===== src/rtl/lc3b_types.sv =====
// Shared LC-3b types for the memory path.
// Holds the word and byte-mask widths, the arbiter state and port enums
// (shared with debug/monitor logic), and the latched request payload.
package lc3b_types;

    localparam int unsigned WORD_W  = 16;
    localparam int unsigned WMASK_W = 2;

    typedef logic [WORD_W-1:0]  lc3b_word;
    typedef logic [WMASK_W-1:0] lc3b_mem_wmask;

    // Arbiter FSM states
    typedef enum logic [2:0] {
        IDLE,
        SERVE_A,
        SERVE_B,
        DONE_A,
        DONE_B
    } arb_state_t;

    // Requesting port identity
    typedef enum logic {
        PORT_A,
        PORT_B
    } arb_port_t;

    // One downstream memory request as held toward memory
    typedef struct packed {
        logic          read;
        logic          write;
        lc3b_mem_wmask wmask;
        lc3b_word      address;
        lc3b_word      wdata;
    } mem_req_t;

    // Build a request from a port's inputs; a write beats a simultaneous read
    function automatic mem_req_t make_req(
        input logic          read,
        input logic          write,
        input lc3b_mem_wmask wmask,
        input lc3b_word      address,
        input lc3b_word      wdata
    );
        mem_req_t r;
        r.read    = read & ~write;
        r.write   = write;
        r.wmask   = wmask;
        r.address = address;
        r.wdata   = wdata;
        return r;
    endfunction

endpackage


===== src/rtl/mem_port_arbiter_if.sv =====
// Memory-port bundle used for both CPU-side ports and the downstream port.
// Signals:
//   read/write   request strobes, held by the requester until resp
//   wmask        byte mask
//   address      word address
//   wdata        write data
//   resp         one-cycle completion pulse from the responder
//   rdata        read data, valid while resp is high
// Modports: master drives the request, slave answers it.
interface mem_port_arbiter_if;
    import lc3b_types::*;

    logic          read;
    logic          write;
    lc3b_mem_wmask wmask;
    lc3b_word      address;
    lc3b_word      wdata;
    logic          resp;
    lc3b_word      rdata;

    modport master (
        output read,
        output write,
        output wmask,
        output address,
        output wdata,
        input  resp,
        input  rdata
    );

    modport slave (
        input  read,
        input  write,
        input  wmask,
        input  address,
        input  wdata,
        output resp,
        output rdata
    );

endinterface


===== src/rtl/mem_port_arbiter.sv =====
// Two-to-one round-robin memory arbiter.
// Merges the instruction-fetch port (A) and the data port (B) onto one
// downstream memory interface, one transaction at a time. The winning request
// is latched and driven toward memory from registers; the single-cycle memory
// response is registered and returned to the requesting port only.
// Ports:
//   clk     system clock, rising edge
//   rst_n   synchronous active-low reset
//   port_a  CPU port A (instruction fetch), slave side
//   port_b  CPU port B (data access), slave side
//   mem     downstream memory / cache, master side
module mem_port_arbiter
    import lc3b_types::*;
(
    input  logic               clk,
    input  logic               rst_n,
    mem_port_arbiter_if.slave  port_a,
    mem_port_arbiter_if.slave  port_b,
    mem_port_arbiter_if.master mem
);

    arb_state_t state;
    arb_port_t  last_grant;
    mem_req_t   req_q;
    lc3b_word   rdata_reg;
    logic       resp_a_q;
    logic       resp_b_q;

    logic       req_a_c;
    logic       req_b_c;
    logic       grant_b_c;
    mem_req_t   cand_c;

    // Grant decision: a lone requester wins; on a tie the port not served last wins
    always_comb begin
        req_a_c   = port_a.read | port_a.write;
        req_b_c   = port_b.read | port_b.write;
        grant_b_c = req_b_c & (~req_a_c | (last_grant == PORT_A));
        if (grant_b_c) begin
            cand_c = make_req(port_b.read, port_b.write, port_b.wmask,
                              port_b.address, port_b.wdata);
        end else begin
            cand_c = make_req(port_a.read, port_a.write, port_a.wmask,
                              port_a.address, port_a.wdata);
        end
    end

    // Arbiter FSM; every output toward memory and the ports comes from a register
    always_ff @(posedge clk) begin
        if (!rst_n) begin
            state      <= IDLE;
            last_grant <= PORT_A;
            req_q      <= '0;
            rdata_reg  <= '0;
            resp_a_q   <= 1'b0;
            resp_b_q   <= 1'b0;
        end else begin
            case (state)
                IDLE: begin
                    resp_a_q <= 1'b0;
                    resp_b_q <= 1'b0;
                    if (req_a_c | req_b_c) begin
                        req_q <= cand_c;
                        state <= grant_b_c ? SERVE_B : SERVE_A;
                    end
                end
                SERVE_A, SERVE_B: begin
                    // Live port inputs are not tracked here; only req_q matters
                    if (mem.resp) begin
                        rdata_reg   <= mem.rdata;
                        req_q.read  <= 1'b0;
                        req_q.write <= 1'b0;
                        if (state == SERVE_A) begin
                            last_grant <= PORT_A;
                            resp_a_q   <= 1'b1;
                            state      <= DONE_A;
                        end else begin
                            last_grant <= PORT_B;
                            resp_b_q   <= 1'b1;
                            state      <= DONE_B;
                        end
                    end
                end
                DONE_A, DONE_B: begin
                    // No grant here: the requester updates its inputs at this edge
                    resp_a_q <= 1'b0;
                    resp_b_q <= 1'b0;
                    state    <= IDLE;
                end
                default: begin
                    resp_a_q    <= 1'b0;
                    resp_b_q    <= 1'b0;
                    req_q.read  <= 1'b0;
                    req_q.write <= 1'b0;
                    state       <= IDLE;
                end
            endcase
        end
    end

    assign mem.read     = req_q.read;
    assign mem.write    = req_q.write;
    assign mem.wmask    = req_q.wmask;
    assign mem.address  = req_q.address;
    assign mem.wdata    = req_q.wdata;

    // Both ports see the captured data; it is only meaningful with that port's resp
    assign port_a.resp  = resp_a_q;
    assign port_a.rdata = rdata_reg;
    assign port_b.resp  = resp_b_q;
    assign port_b.rdata = rdata_reg;

endmodule


===== src/flat_wrapper.sv =====
// flat-port wrapper written by rule: the top's interface ports become plain ports
module mem_port_arbiter_flat import lc3b_types::*;
  (clk, rst_n, port_a_read, port_a_write, port_a_wmask, port_a_address, port_a_wdata, port_a_resp, port_a_rdata, port_b_read, port_b_write, port_b_wmask, port_b_address, port_b_wdata, port_b_resp, port_b_rdata, mem_read, mem_write, mem_wmask, mem_address, mem_wdata, mem_resp, mem_rdata);
  mem_port_arbiter_if port_a_i ();
  mem_port_arbiter_if port_b_i ();
  mem_port_arbiter_if mem_i ();
  input  logic clk;
  input  logic rst_n;
  input wire logic [$bits(port_a_i.read)-1:0] port_a_read;
  input wire logic [$bits(port_a_i.write)-1:0] port_a_write;
  input wire logic [$bits(port_a_i.wmask)-1:0] port_a_wmask;
  input wire logic [$bits(port_a_i.address)-1:0] port_a_address;
  input wire logic [$bits(port_a_i.wdata)-1:0] port_a_wdata;
  output wire logic [$bits(port_a_i.resp)-1:0] port_a_resp;
  output wire logic [$bits(port_a_i.rdata)-1:0] port_a_rdata;
  input wire logic [$bits(port_b_i.read)-1:0] port_b_read;
  input wire logic [$bits(port_b_i.write)-1:0] port_b_write;
  input wire logic [$bits(port_b_i.wmask)-1:0] port_b_wmask;
  input wire logic [$bits(port_b_i.address)-1:0] port_b_address;
  input wire logic [$bits(port_b_i.wdata)-1:0] port_b_wdata;
  output wire logic [$bits(port_b_i.resp)-1:0] port_b_resp;
  output wire logic [$bits(port_b_i.rdata)-1:0] port_b_rdata;
  output wire logic [$bits(mem_i.read)-1:0] mem_read;
  output wire logic [$bits(mem_i.write)-1:0] mem_write;
  output wire logic [$bits(mem_i.wmask)-1:0] mem_wmask;
  output wire logic [$bits(mem_i.address)-1:0] mem_address;
  output wire logic [$bits(mem_i.wdata)-1:0] mem_wdata;
  input wire logic [$bits(mem_i.resp)-1:0] mem_resp;
  input wire logic [$bits(mem_i.rdata)-1:0] mem_rdata;
  assign port_a_i.read = port_a_read;
  assign port_a_i.write = port_a_write;
  assign port_a_i.wmask = port_a_wmask;
  assign port_a_i.address = port_a_address;
  assign port_a_i.wdata = port_a_wdata;
  assign port_a_resp = port_a_i.resp;
  assign port_a_rdata = port_a_i.rdata;
  assign port_b_i.read = port_b_read;
  assign port_b_i.write = port_b_write;
  assign port_b_i.wmask = port_b_wmask;
  assign port_b_i.address = port_b_address;
  assign port_b_i.wdata = port_b_wdata;
  assign port_b_resp = port_b_i.resp;
  assign port_b_rdata = port_b_i.rdata;
  assign mem_read = mem_i.read;
  assign mem_write = mem_i.write;
  assign mem_wmask = mem_i.wmask;
  assign mem_address = mem_i.address;
  assign mem_wdata = mem_i.wdata;
  assign mem_i.resp = mem_resp;
  assign mem_i.rdata = mem_rdata;
  mem_port_arbiter u_core (.clk(clk), .rst_n(rst_n), .port_a(port_a_i), .port_b(port_b_i), .mem(mem_i));
endmodule

===== config.mk =====
export PLATFORM = asap7
export DESIGN_NAME = mem_port_arbiter_flat
export DESIGN_NICKNAME = d
export VERILOG_FILES = /design/src/rtl/lc3b_types.sv /design/src/rtl/mem_port_arbiter_if.sv /design/src/rtl/mem_port_arbiter.sv /design/src/flat_wrapper.sv
export SDC_FILE = /design/constraint.sdc
export NUM_CORES = 1
export LEC_CHECK = 0
export ABC_AREA = 1
export BUFFER_PORTS_ARGS = -buffer_cell BUFx4_ASAP7_75t_R
export CORE_MARGIN = 1
export CORE_UTILIZATION = 30
export CORNER = BC
export CTS_CLUSTER_SIZE = 8
export DETAILED_ROUTE_END_ITERATION = 8
export PLACE_DENSITY = 0.59
export SLEW_MARGIN = 20
export SYNTH_ARGS = -nofsm -noshare
export SYNTH_HDL_FRONTEND = slang
export SYNTH_SLANG_ARGS = --single-unit

===== constraint.sdc =====
# times in ps, capacitances in fF
create_clock -name clk -period 320 [get_ports clk]
set_input_delay 64 -clock clk [delete_from_list [all_inputs] [get_ports clk]]
set_output_delay 64 -clock clk [all_outputs]
set_load 2 [all_outputs]

* After elaboration in Yosys (flattened, before gate mapping)
Cells that the tools add are included.
** Word-level totals
- Bits in registers :: 58
- Input port bits :: 91
- Output and inout bits :: 70
- Logic and storage cells :: 49
** Operators by class
- Eq/ne operators :: 6
- Muxes and demuxes :: 10
- Bitwise logic cells :: 13
- Reductions and logical operators :: 10
** Operators with widths (number)
- two-way mux 36 bit :: 2
- AND reduction 2 bit :: 6
- two-way mux 3 bit :: 3
- == test 3 x 2 -> 1 bit, second input constant :: 2
- NOT 1 bit :: 6
- case mux 2 bit (3 select lines) :: 1
- case mux 3 bit (2 select lines) :: 1
- two-way mux 2 bit :: 2
- bitwise OR 1 bit :: 4
- OR reduction 2 bit :: 2
- AND 1 bit :: 3
- == test 3 x 1 -> 1 bit, second input constant :: 1
- == test 3 bit, second input constant :: 1
- logical NOT 3 bit :: 1
- AND reduction 3 bit :: 1
- inequality test 2 x 1 -> 1 bit, second input constant :: 1
- inequality test 2 bit, second input constant :: 1
- two-way mux 1 bit :: 1

* Depth between registers and ports, before layout
Gate-level depths: netlist (run 1).
- Word-level depth :: 7
- Depth in mapped cells :: 9
- Gate-level depth less buffers :: 7

* Worst setup path after synthesis (run 1)
Ideal clock, no wire load.
- Path kind :: input -> register
- From :: input port_b_write
- To :: register u_core.req_q, in the netlist u_core.mem.wdata[3]
- Setup time :: 15.0 ps
- Arrival :: 168.5 ps
- Data required time :: 305.0 ps
- Setup slack :: 136.6 ps
- Stages :: 8
- Buffers on the path :: 2
- Cells stage by stage :: NOR2x1 NAND2x1 NAND2x2 BUFx6f BUFx12f AOI21x1 OAI21x1 INVx2
** Between the ends
- Longest elaborated chain between the ends :: 3
- Elaborated cells between the ends (all ways) :: 5
- Those cells by class :: mux: 1; bitwise: 3; reduce/logical: 1
** RTL lines
- start: declaration :: RTL line flat_wrapper.sv:17 : input wire logic [$bits(port_b_i.write)-1:0] port_b_write;
- bitwise OR 1 bit (*) :: RTL line mem_port_arbiter.sv:37 : req_b_c = port_b.read | port_b.write;
- AND 1 bit or bitwise OR 1 bit (tied branches) :: RTL line mem_port_arbiter.sv:38, mem_port_arbiter.sv:62
- two-way mux 36 bit or AND reduction 2 bit (tied branches)
- end signal: assignment :: RTL line mem_port_arbiter.sv:63 : req_q <= cand_c;
- end: declaration :: RTL line mem_port_arbiter.sv:24 : mem_req_t req_q;
Mark *: on every way between the ends. The rest lies on a longest branch, timed or not.
A chain may end at the register's enable or synchronous reset.

* Worst setup path after layout (run 1)
- From :: register u_core.state[0]
- To :: register u_core.req_q, in the netlist u_core.mem.wdata[10]
** Between the ends
- Longest elaborated chain between the ends :: 2
** RTL lines
- start: declaration :: RTL line mem_port_arbiter.sv:22 : arb_state_t state;
- start signal: assignment :: RTL line mem_port_arbiter.sv:64 : state <= grant_b_c ? SERVE_B : SERVE_A;
- logical NOT 3 bit :: RTL line mem_port_arbiter.sv:58 : case (state)
- AND reduction 2 bit (no line)
Every way passes these cells.

==> impl_metrics.prom, run 1 <==
# TYPE chip_impl_metric gauge
chip_impl_metric{name="global_route.overflow_total",unit=""} 0
chip_impl_metric{name="timing.final.crit_period",unit="ps"} 235
chip_impl_metric{name="fillCellCount",unit=""} 848
chip_impl_metric{name="start_util",unit="%"} 30.8
chip_impl_metric{name="layout-area-overhead-vs-synth",unit="%"} 35.0
chip_impl_metric{name="worst_path_largest_cell_delay",unit="ps"} 65
chip_impl_metric{name="fraction_of_final_layout_cells_sized_beyond_drive_strength_1",unit="%"} 49.2
chip_impl_info{name="rsz0062_at_grt",value="no"} 1
chip_impl_info{name="prevailing_post_synth_register_cell",value="DFFHQNx1_ASAP7_75t_R"} 1
chip_impl_metric{name="detailedRoute.firstIterationViolations",unit=""} 60
chip_impl_metric{name="syn_area_per_cell",unit="um^2"} 0.119
chip_impl_metric{name="cts_hold_buffers",unit=""} 0
chip_impl_metric{name="p_leak",unit="nW"} 42.3
chip_impl_metric{name="antenna_cells_inserted",unit=""} 0
chip_impl_metric{name="max_clock_freq",unit="GHz"} 4.26
chip_impl_info{name="layout.cells.most_common",value="BUFx4_ASAP7_75t_R"} 1
chip_impl_metric{name="top_ports",unit=""} 161
chip_impl_metric{name="drt_pass1_iterations",unit=""} 4
chip_impl_metric{name="post_cts_resized",unit=""} 0
chip_impl_metric{name="hold_path_depth",unit=""} 3
chip_impl_metric{name="critical_path_peak_fanout",unit=""} 20
chip_impl_metric{name="timing.max_slew.rel_slack",unit="%"} 58.8
chip_impl_info{name="worst_min_delay_path_endpoint",value="u_core.port_a.rdata[15]$_SDFFE_PN0P_"} 1
chip_impl_metric{name="worst_pin_slew",unit="ps"} 132
chip_impl_info{name="most-common-layout-cells",value="169 x BUFx4_ASAP7_75t_R, 76 x INVx1_ASAP7_75t_R, 58 x DFFHQNx1_ASAP7_75t_R"} 1
chip_impl_metric{name="clk_pin_slew_worst_paths",unit="ps"} 17
chip_impl_metric{name="timing.final.setup_violations",unit=""} 0
chip_impl_metric{name="synth_async_sr_flop_share",unit="%"} 0
chip_impl_metric{name="required_time_of_the_critical_path",unit="ps"} 358
chip_impl_metric{name="worstPathArrival",unit="ps"} 273
chip_impl_info{name="crit_type",value="reg2reg"} 1
chip_impl_metric{name="worstPathBufferInverterCount",unit=""} 3
chip_impl_metric{name="timing.final.ws_setup",unit="ps"} 85.2
chip_impl_metric{name="power.density",unit="nW/um^2"} 19200
chip_impl_metric{name="antenna_violating_nets_post_route",unit=""} 0
chip_impl_info{name="slowest_cp_cell",value="DFFHQNx1_ASAP7_75t_R"} 1
chip_impl_metric{name="cts.repair_timing.setup_buffer_count",unit=""} 0
chip_impl_metric{name="die_area",unit="um^2"} 225
chip_impl_metric{name="worst_ir_drop_on_vdd",unit="mV"} 3.37
chip_impl_info{name="cp-start-kind",value="flip-flop"} 1
chip_impl_info{name="run_status",value="finished, final reports clean"} 1
chip_impl_metric{name="place.detailed.hpwl",unit="um"} 890
chip_impl_metric{name="yosys.cell_types.count",unit=""} 23
chip_impl_info{name="hold_path_class",value="in2reg"} 1
chip_impl_metric{name="routed_wire_length_per_instance",unit="um"} 1.71
chip_impl_metric{name="min_period_over_period",unit="%"} 73.4
chip_impl_metric{name="synth.net_count",unit=""} 517
chip_impl_info{name="crit-reg2reg-capture",value="u_core.mem.wdata[10]$_SDFFE_PN0P_"} 1
chip_impl_metric{name="worst_clock_skew",unit="ps"} 2.73
chip_impl_metric{name="gp_congestion",unit=""} 0.570
chip_impl_metric{name="numClockSinks",unit=""} 58
chip_impl_metric{name="grt_pass1_wl",unit="um"} 1820
chip_impl_metric{name="grtUsageTotal",unit="%"} 6.35
chip_impl_metric{name="core_region_area",unit="um^2"} 164
chip_impl_metric{name="via_count",unit=""} 3737
chip_impl_metric{name="chipWidth",unit="um"} 15.0
chip_impl_metric{name="detail_route.drc_violations",unit=""} 0
chip_impl_metric{name="synth.yosys.seq_area_share",unit="%"} 33.4
chip_impl_metric{name="setup_total_negative_slack",unit="ps"} 0
chip_impl_metric{name="vias_per_cell",unit=""} 5.64
chip_impl_metric{name="slew_viol_final",unit=""} 0
chip_impl_metric{name="timing.max_cap.violations",unit=""} 0
chip_impl_metric{name="reg2reg_depth",unit=""} 7
chip_impl_metric{name="clock_tree.htree_level_count",unit=""} 3
chip_impl_metric{name="place_ws",unit="ps"} 78.8
chip_impl_metric{name="number_of_global_route_vias_before_repair",unit=""} 3869
chip_impl_info{name="root_buffer_cell",value="BUFx4_ASAP7_75t_R"} 1
chip_impl_info{name="hold_path_startpoint",value="mem_rdata[15]"} 1
chip_impl_metric{name="postRouteWirelength",unit="um"} 1140
chip_impl_info{name="cpLargestDelayFamily",value="buffers and inverters"} 1
chip_impl_metric{name="buffer_ports.inserted",unit=""} 160
chip_impl_metric{name="clock_buffers_created_by_tritoncts",unit=""} 9
chip_impl_info{name="setup.worst_path.end_class",value="flip-flop"} 1
chip_impl_metric{name="postSynthRegisterBits",unit=""} 58
chip_impl_metric{name="synth-warning-count",unit=""} 1
chip_impl_metric{name="rrSetupSlack",unit="ps"} 85
chip_impl_metric{name="clkLatencyLatePin",unit="ps"} 46
chip_impl_metric{name="postSynthCellCount",unit=""} 426
chip_impl_metric{name="grt_start_max_net_pins",unit=""} 36
chip_impl_metric{name="final_nets",unit=""} 655
chip_impl_metric{name="hold_violations",unit=""} 0
chip_impl_info{name="crit_path_cell_trace",value="INVx1 > NOR2x2 > NAND2x2 > BUFx3 > AO21x1 > OAI21x1 > INVx2"} 1
chip_impl_metric{name="synth_cell_area",unit="um^2"} 50.7
chip_impl_metric{name="fp-row-count",unit=""} 47
chip_impl_info{name="regToRegStartpoint",value="u_core.state[0]$_SDFFE_PN0P_"} 1
chip_impl_metric{name="cts.path.max_buffers",unit=""} 2
chip_impl_info{name="tritoncts",value="built"} 1
chip_impl_metric{name="fp.dieH",unit="um"} 15.0
-- worst max path at each step --
stage | startpoint | endpoint | slack (ps) | depth (start not counted)
2_1_floorplan | port_b_write | u_core.mem.wdata[3]$_SDFFE_PN0P_ | 137 | 8
3_3_place_gp | port_b_write | u_core.mem.wdata[12]$_SDFFE_PN0P_ | 82 | 8
3_5_place_dp | port_b_write | u_core.mem.wdata[7]$_SDFFE_PN0P_ | 79 | 8
4_1_cts | u_core.state[0]$_SDFFE_PN0P_ | u_core.mem.wdata[13]$_SDFFE_PN0P_ | 90 | 7
5_1_grt | u_core.state[0]$_SDFFE_PN0P_ | u_core.mem.wdata[10]$_SDFFE_PN0P_ | 76 | 7
6_report | u_core.state[0]$_SDFFE_PN0P_ | u_core.mem.wdata[10]$_SDFFE_PN0P_ | 85 | 7
-- report_power, final --
group	switching (mW)	internal, mW	leakage [nW]	total (mW)
Combinational	0.315	0.329	31.4	0.645
Clock	0.109	0.132	1.51	0.241
Sequential	0.0514	0.381	9.35	0.432
Total	0.475	0.842	42.3	1.32
-- cell type report --
| type | instances | area (um^2) | area share (%) |
|---|---|---|---|
| multi-input cells | 231 | 25.4 | 37.1 |
| flip-flops and latches | 58 | 16.9 | 24.7 |
| repair buffers | 166 | 16.9 | 24.7 |
| inverters | 98 | 4.62 | 6.75 |
| well taps | 94 | 2.74 | 4.00 |
| clock buffers | 13 | 1.66 | 2.43 |
| clock inverters | 3 | 0.219 | 0.319 |
-- metrics by stage --
| stage | std cells | hold slack, ps | cell area, um^2 | total power, mW | util, % |
|---|---|---|---|---|---|
| finish | 663 | 35.4 | 68.5 | 1.32 | 41.6 |
| global route | 663 | 32.0 | 68.5 | 1.37 | 41.6 |
| CTS | 663 | 34.0 | 68.5 | 1.33 | 41.6 |
| detailed placement | 647 | 36.4 | 66.6 | 1.09 | 40.5 |
| global placement | 647 | 36.2 | 66.6 | 1.09 | 40.5 |
| floorplan | 426 | 35.2 | 50.7 | 0.937 | - |
-- per-layer routing --
metal / global-route usage [%] / routed length, um
M2: 12.9 / 426
M7: 0 / 0
M3: 10.8 / 460
M4: 4.94 / 177
M5: 2.97 / 71
M6: 0 / 0
-- cell usage after synthesis (2+ instances only) --
| master | number | share of area [%] |
|---|---|---|
| INVx1_ASAP7_75t_R | 76 | 6.6 |
| DFFHQNx1_ASAP7_75t_R | 58 | 33 |
| OAI21x1_ASAP7_75t_R | 57 | 13 |
| AOI21x1_ASAP7_75t_R | 41 | 9.4 |
| AND2x2_ASAP7_75t_R | 40 | 6.9 |
| AO21x1_ASAP7_75t_R | 36 | 6.2 |
| BUFx2_ASAP7_75t_R | 26 | 3.7 |
| INVx2_ASAP7_75t_R | 21 | 2.4 |
| NOR2x2_ASAP7_75t_R | 17 | 4.9 |
| AND2x4_ASAP7_75t_R | 14 | 4.0 |
| NAND2x1_ASAP7_75t_R | 8 | 1.4 |
| NOR2x1_ASAP7_75t_R | 8 | 1.4 |
| BUFx6f_ASAP7_75t_R | 5 | 1.4 |
| NAND2x2_ASAP7_75t_R | 5 | 1.4 |
| BUFx3_ASAP7_75t_R | 3 | 0.52 |
| BUFx12f_ASAP7_75t_R | 2 | 1.0 |
| BUFx5_ASAP7_75t_R | 2 | 0.46 |
| NAND3x1_ASAP7_75t_R | 2 | 0.63 |
-- worst reg2reg max path, stage delays in order, from the launching register on --
cell and delay, ps:
DFFHQNx1_ASAP7_75t_R 65, INVx1_ASAP7_75t_R 23, NOR2x2_ASAP7_75t_R 17, NAND2x2_ASAP7_75t_R 36, BUFx3_ASAP7_75t_R 47, AO21x1_ASAP7_75t_R 25
OAI21x1_ASAP7_75t_R 9, INVx2_ASAP7_75t_R 6
-- cell families (layout without fill, tap and decap cells) --
logic type | Yosys count | in the layout | synth area share (%)
and+or+nand+nor | 95 | 95 | 20.8
DFF | 58 | 58 | 33.4
buffers and inverters | 137 | 280 | 16.5
AOI/OAI and AO/OA | 136 | 136 | 29.3
(Power assumes the default switching activity.)
==> inputs of run 2 (changes only) <==
--- a/config.mk
+++ b/config.mk
@@ -5,14 +5,14 @@
 export SDC_FILE = /design/constraint.sdc
 export NUM_CORES = 1
 export LEC_CHECK = 0
-export ABC_AREA = 1
+export ABC_AREA = 0
 export BUFFER_PORTS_ARGS = -buffer_cell BUFx4_ASAP7_75t_R
 export CORE_MARGIN = 1
 export CORE_UTILIZATION = 30
 export CORNER = BC
 export CTS_CLUSTER_SIZE = 8
 export DETAILED_ROUTE_END_ITERATION = 8
-export PLACE_DENSITY = 0.59
+export PLACE_DENSITY = 0.6
 export SLEW_MARGIN = 20
 export SYNTH_ARGS = -nofsm -noshare
 export SYNTH_HDL_FRONTEND = slang
==> constraint.sdc (replaced) <==
# times in ps, capacitances in fF
create_clock -name clk -period 230 [get_ports clk]
set_input_delay 46 -clock clk [delete_from_list [all_inputs] [get_ports clk]]
set_output_delay 46 -clock clk [all_outputs]
set_load 2 [all_outputs]
==> impl_metrics.prom, run 2 <==
# TYPE chip_impl_metric gauge
chip_impl_metric{name="post_cts_resized",unit=""} 0
chip_impl_info{name="yosys.cell_count.top_type",value="OA211x2_ASAP7_75t_R"} 1
chip_impl_metric{name="global_route.overflow_total",unit=""} 0
chip_impl_metric{name="clkPwrFrac",unit="%"} 16.9
chip_impl_metric{name="syn_area_per_cell",unit="um^2"} 0.119
chip_impl_metric{name="clk_pin_slew_worst_paths",unit="ps"} 14
chip_impl_metric{name="chipWidth",unit="um"} 14.3
chip_impl_info{name="hold_path_startpoint",value="port_a_read"} 1
chip_impl_metric{name="max_clock_freq",unit="GHz"} 5.61
chip_impl_metric{name="grtUsageTotal",unit="%"} 7.15
chip_impl_metric{name="timing.max_slew.rel_slack",unit="%"} 71.5
chip_impl_metric{name="worst_ir_drop_on_vdd",unit="mV"} 5.00
chip_impl_metric{name="timing.final.crit_period",unit="ps"} 178
chip_impl_metric{name="postSynthRegisterBits",unit=""} 58
chip_impl_info{name="hold_path_class",value="in2reg"} 1
chip_impl_metric{name="gp_congestion",unit=""} 0.540
chip_impl_metric{name="routed_wire_length_per_instance",unit="um"} 1.95
chip_impl_metric{name="hold_path_depth",unit=""} 3
chip_impl_metric{name="clkLatencyLatePin",unit="ps"} 45
chip_impl_metric{name="synth.yosys.seq_area_share",unit="%"} 37.2
chip_impl_metric{name="antenna_violating_nets_post_route",unit=""} 0
chip_impl_metric{name="top_ports",unit=""} 161
chip_impl_metric{name="worst_pin_slew",unit="ps"} 91.1
chip_impl_metric{name="core_region_area",unit="um^2"} 149
chip_impl_metric{name="cts.repair_timing.setup_buffer_count",unit=""} 0
chip_impl_metric{name="power",unit="mW"} 1.76
chip_impl_metric{name="net-switching-power",unit="uW"} 557
chip_impl_metric{name="cts.path.max_buffers",unit=""} 2
chip_impl_info{name="layout.cells.most_common",value="BUFx4_ASAP7_75t_R"} 1
chip_impl_info{name="crit_type",value="reg2reg"} 1
chip_impl_info{name="rsz0062_at_grt",value="no"} 1
chip_impl_metric{name="place.detailed.hpwl",unit="um"} 892
chip_impl_metric{name="synth-warning-count",unit=""} 1
chip_impl_info{name="tritoncts",value="built"} 1
chip_impl_metric{name="fp-row-count",unit=""} 45
chip_impl_metric{name="via_count",unit=""} 4021
chip_impl_metric{name="fp.dieH",unit="um"} 14.3
chip_impl_metric{name="proportion_of_netlist_area_held_by_the_largest_area_contributor",unit="%"} 37.2
chip_impl_metric{name="rrSetupSlack",unit="ps"} 52
chip_impl_metric{name="setup_total_negative_slack",unit="ps"} 0
chip_impl_metric{name="numClockSinks",unit=""} 58
chip_impl_metric{name="clock_buffers_created_by_tritoncts",unit=""} 9
chip_impl_metric{name="buffer_ports.inserted",unit=""} 160
chip_impl_metric{name="critical_path_peak_fanout",unit=""} 35
chip_impl_metric{name="vias_per_cell",unit=""} 6.59
chip_impl_metric{name="required_time_of_the_critical_path",unit="ps"} 268
chip_impl_info{name="run_status",value="finished, final reports clean"} 1
chip_impl_info{name="regToRegStartpoint",value="u_core.state[2]$_SDFFE_PN0P_"} 1
chip_impl_metric{name="yosys.cell_types.count",unit=""} 26
chip_impl_info{name="synth_top_cell_by_area",value="DFFHQNx1_ASAP7_75t_R"} 1
chip_impl_metric{name="die_area",unit="um^2"} 205
chip_impl_metric{name="timing.max_cap.violations",unit=""} 0
chip_impl_metric{name="start_util",unit="%"} 30.5
chip_impl_metric{name="p_seq_share",unit="%"} 33.5
chip_impl_metric{name="clock_tree.htree_level_count",unit=""} 3
chip_impl_metric{name="final_nets",unit=""} 606
chip_impl_metric{name="worst_clock_skew",unit="ps"} 2.16
chip_impl_metric{name="p_leak",unit="nW"} 38.7
chip_impl_metric{name="power.density",unit="nW/um^2"} 27900
chip_impl_info{name="ys_top_cells_by_area",value="DFFHQNx1_ASAP7_75t_R 37%, OA211x2_ASAP7_75t_R 22%, AO21x1_ASAP7_75t_R 13%"} 1
chip_impl_metric{name="synth_async_sr_flop_share",unit="%"} 0
chip_impl_metric{name="layout-area-overhead-vs-synth",unit="%"} 39.4
chip_impl_info{name="prevailing_post_synth_register_cell",value="DFFHQNx1_ASAP7_75t_R"} 1
chip_impl_metric{name="detail_route.drc_violations",unit=""} 0
chip_impl_metric{name="timing.final.setup_violations",unit=""} 0
chip_impl_info{name="synth_top_cells_by_count",value="85 x OA211x2_ASAP7_75t_R, 69 x AO21x1_ASAP7_75t_R, 61 x INVx1_ASAP7_75t_R"} 1
chip_impl_metric{name="worstPathArrival",unit="ps"} 216
chip_impl_metric{name="synth.net_count",unit=""} 473
chip_impl_metric{name="slew_viol_final",unit=""} 0
chip_impl_metric{name="combinationalPowerShare",unit="%"} 49.5
chip_impl_metric{name="synth_cell_area",unit="um^2"} 45.4
chip_impl_metric{name="grt_start_max_net_pins",unit=""} 56
chip_impl_metric{name="cts_hold_buffers",unit=""} 0
chip_impl_metric{name="postSynthCellCount",unit=""} 382
chip_impl_info{name="crit-reg2reg-capture",value="u_core.mem.wdata[6]$_SDFFE_PN0P_"} 1
chip_impl_metric{name="hold_violations",unit=""} 0
chip_impl_metric{name="reg2reg_depth",unit=""} 4
chip_impl_info{name="worst_min_delay_path_endpoint",value="u_core.mem.read$_SDFFE_PN0P_"} 1
chip_impl_metric{name="postRouteWirelength",unit="um"} 1190
chip_impl_metric{name="fraction_of_final_layout_cells_sized_beyond_drive_strength_1",unit="%"} 55.6
chip_impl_metric{name="antenna_cells_inserted",unit=""} 0
chip_impl_info{name="setup.worst_path.end_class",value="flip-flop"} 1
chip_impl_metric{name="detailedRoute.firstIterationViolations",unit=""} 137
chip_impl_metric{name="swShare",unit="%"} 31.6
chip_impl_info{name="cp-start-kind",value="flip-flop"} 1
chip_impl_metric{name="fillCellCount",unit=""} 766
chip_impl_metric{name="p_int",unit="mW"} 1.21
chip_impl_metric{name="number_of_global_route_vias_before_repair",unit=""} 3943
chip_impl_metric{name="grt_pass1_wl",unit="um"} 1870
chip_impl_info{name="root_buffer_cell",value="BUFx4_ASAP7_75t_R"} 1
chip_impl_info{name="most-common-layout-cells",value="169 x BUFx4_ASAP7_75t_R, 85 x OA211x2_ASAP7_75t_R, 69 x AO21x1_ASAP7_75t_R"} 1
chip_impl_metric{name="min_period_over_period",unit="%"} 77.5
chip_impl_metric{name="drt_pass1_iterations",unit=""} 4
==> run 2: how the worst max path moves through the flow <==
| stage | start | endpoint | slack, ps | depth (start not counted) |
|---|---|---|---|---|
| after floorplan | port_b_read | u_core.state[0]$_SDFFE_PN0P_ | 61 | 5 |
| after detailed placement | port_b_write | u_core.mem.address[13]$_SDFFE_PN0P_ | 31 | 6 |
| after global routing | u_core.state[2]$_SDFFE_PN0P_ | u_core.mem.read$_SDFFE_PN0P_ | 46 | 5 |
| after CTS | u_core.state[2]$_SDFFE_PN0P_ | u_core.mem.read$_SDFFE_PN0P_ | 51 | 5 |
| final | u_core.state[2]$_SDFFE_PN0P_ | u_core.mem.wdata[6]$_SDFFE_PN0P_ | 52 | 4 |
| after global placement | port_a_read | u_core.mem.wdata[6]$_SDFFE_PN0P_ | 33 | 5 |
==> run 2: worst max-delay path, cell delays in order, from the launching register on <==
cell and delay, ps:
DFFHQNx1_ASAP7_75t_R 50, AND3x1_ASAP7_75t_R 31, BUFx3_ASAP7_75t_R 37, AO21x1_ASAP7_75t_R 22, OA211x2_ASAP7_75t_R 20
==> run 2: final cells by class <==
type	instances	area (um^2)	share of cell area [%]
Multi-Input combinational cell	211	21.7	34.3
Timing Repair Buffer	174	17.7	28.0
Sequential cell	58	16.9	26.7
Inverter	61	2.67	4.21
Tap cell	90	2.62	4.14
Clock buffer	15	1.60	2.53
Clock inverter	1	0.0729	0.115
==> run 2: power by group through the flow <==
stage	Clock, mW	Combinational [mW]	Sequential, mW
2_1_floorplan	0	0.615	0.599
3_3_place_gp	0	0.873	0.605
3_5_place_dp	0	0.878	0.605
4_1_cts	0.305	0.881	0.592
5_1_grt	0.317	0.914	0.597
6_report	0.299	0.874	0.591
==> run 2: cell families after synthesis <==
group                     synth area share (%)
xor gates and xnor gates                 0.385
buffers and inverters                     15.0
DFF                                       37.2
AOI/OAI and AO/OA                         38.8
and+or+nand+nor                           8.60
==> run 2: stage by stage <==
stage / hold WS, ps / area (um^2) / utilization [%] / cells / setup WS (ps)
global placement: 46.9 / 61.6 / 41.4 / 594 / 33.2
CTS: 19.5 / 63.3 / 42.5 / 610 / 50.7
global route: 18.3 / 63.3 / 42.5 / 610 / 46.3
detailed placement: 46.1 / 61.6 / 41.4 / 594 / 30.8
floorplan: 48.5 / 45.4 / - / 382 / 60.8
finish: 21.4 / 63.3 / 42.5 / 610 / 51.8
==> run 2: per-layer routing <==
metal / up-vias / share of wire (%) / wire (um) / track usage, %
M7: - / 0 / 0 / 0
M6: 0 / 0 / 0 / 0
M5: 0 / 9.1 / 108 / 4.88
M4: 112 / 9.3 / 110 / 2.79
M3: 281 / 46 / 541 / 13.3
M2: 2051 / 36 / 427 / 14.4
M1: 1577 / - / - / -
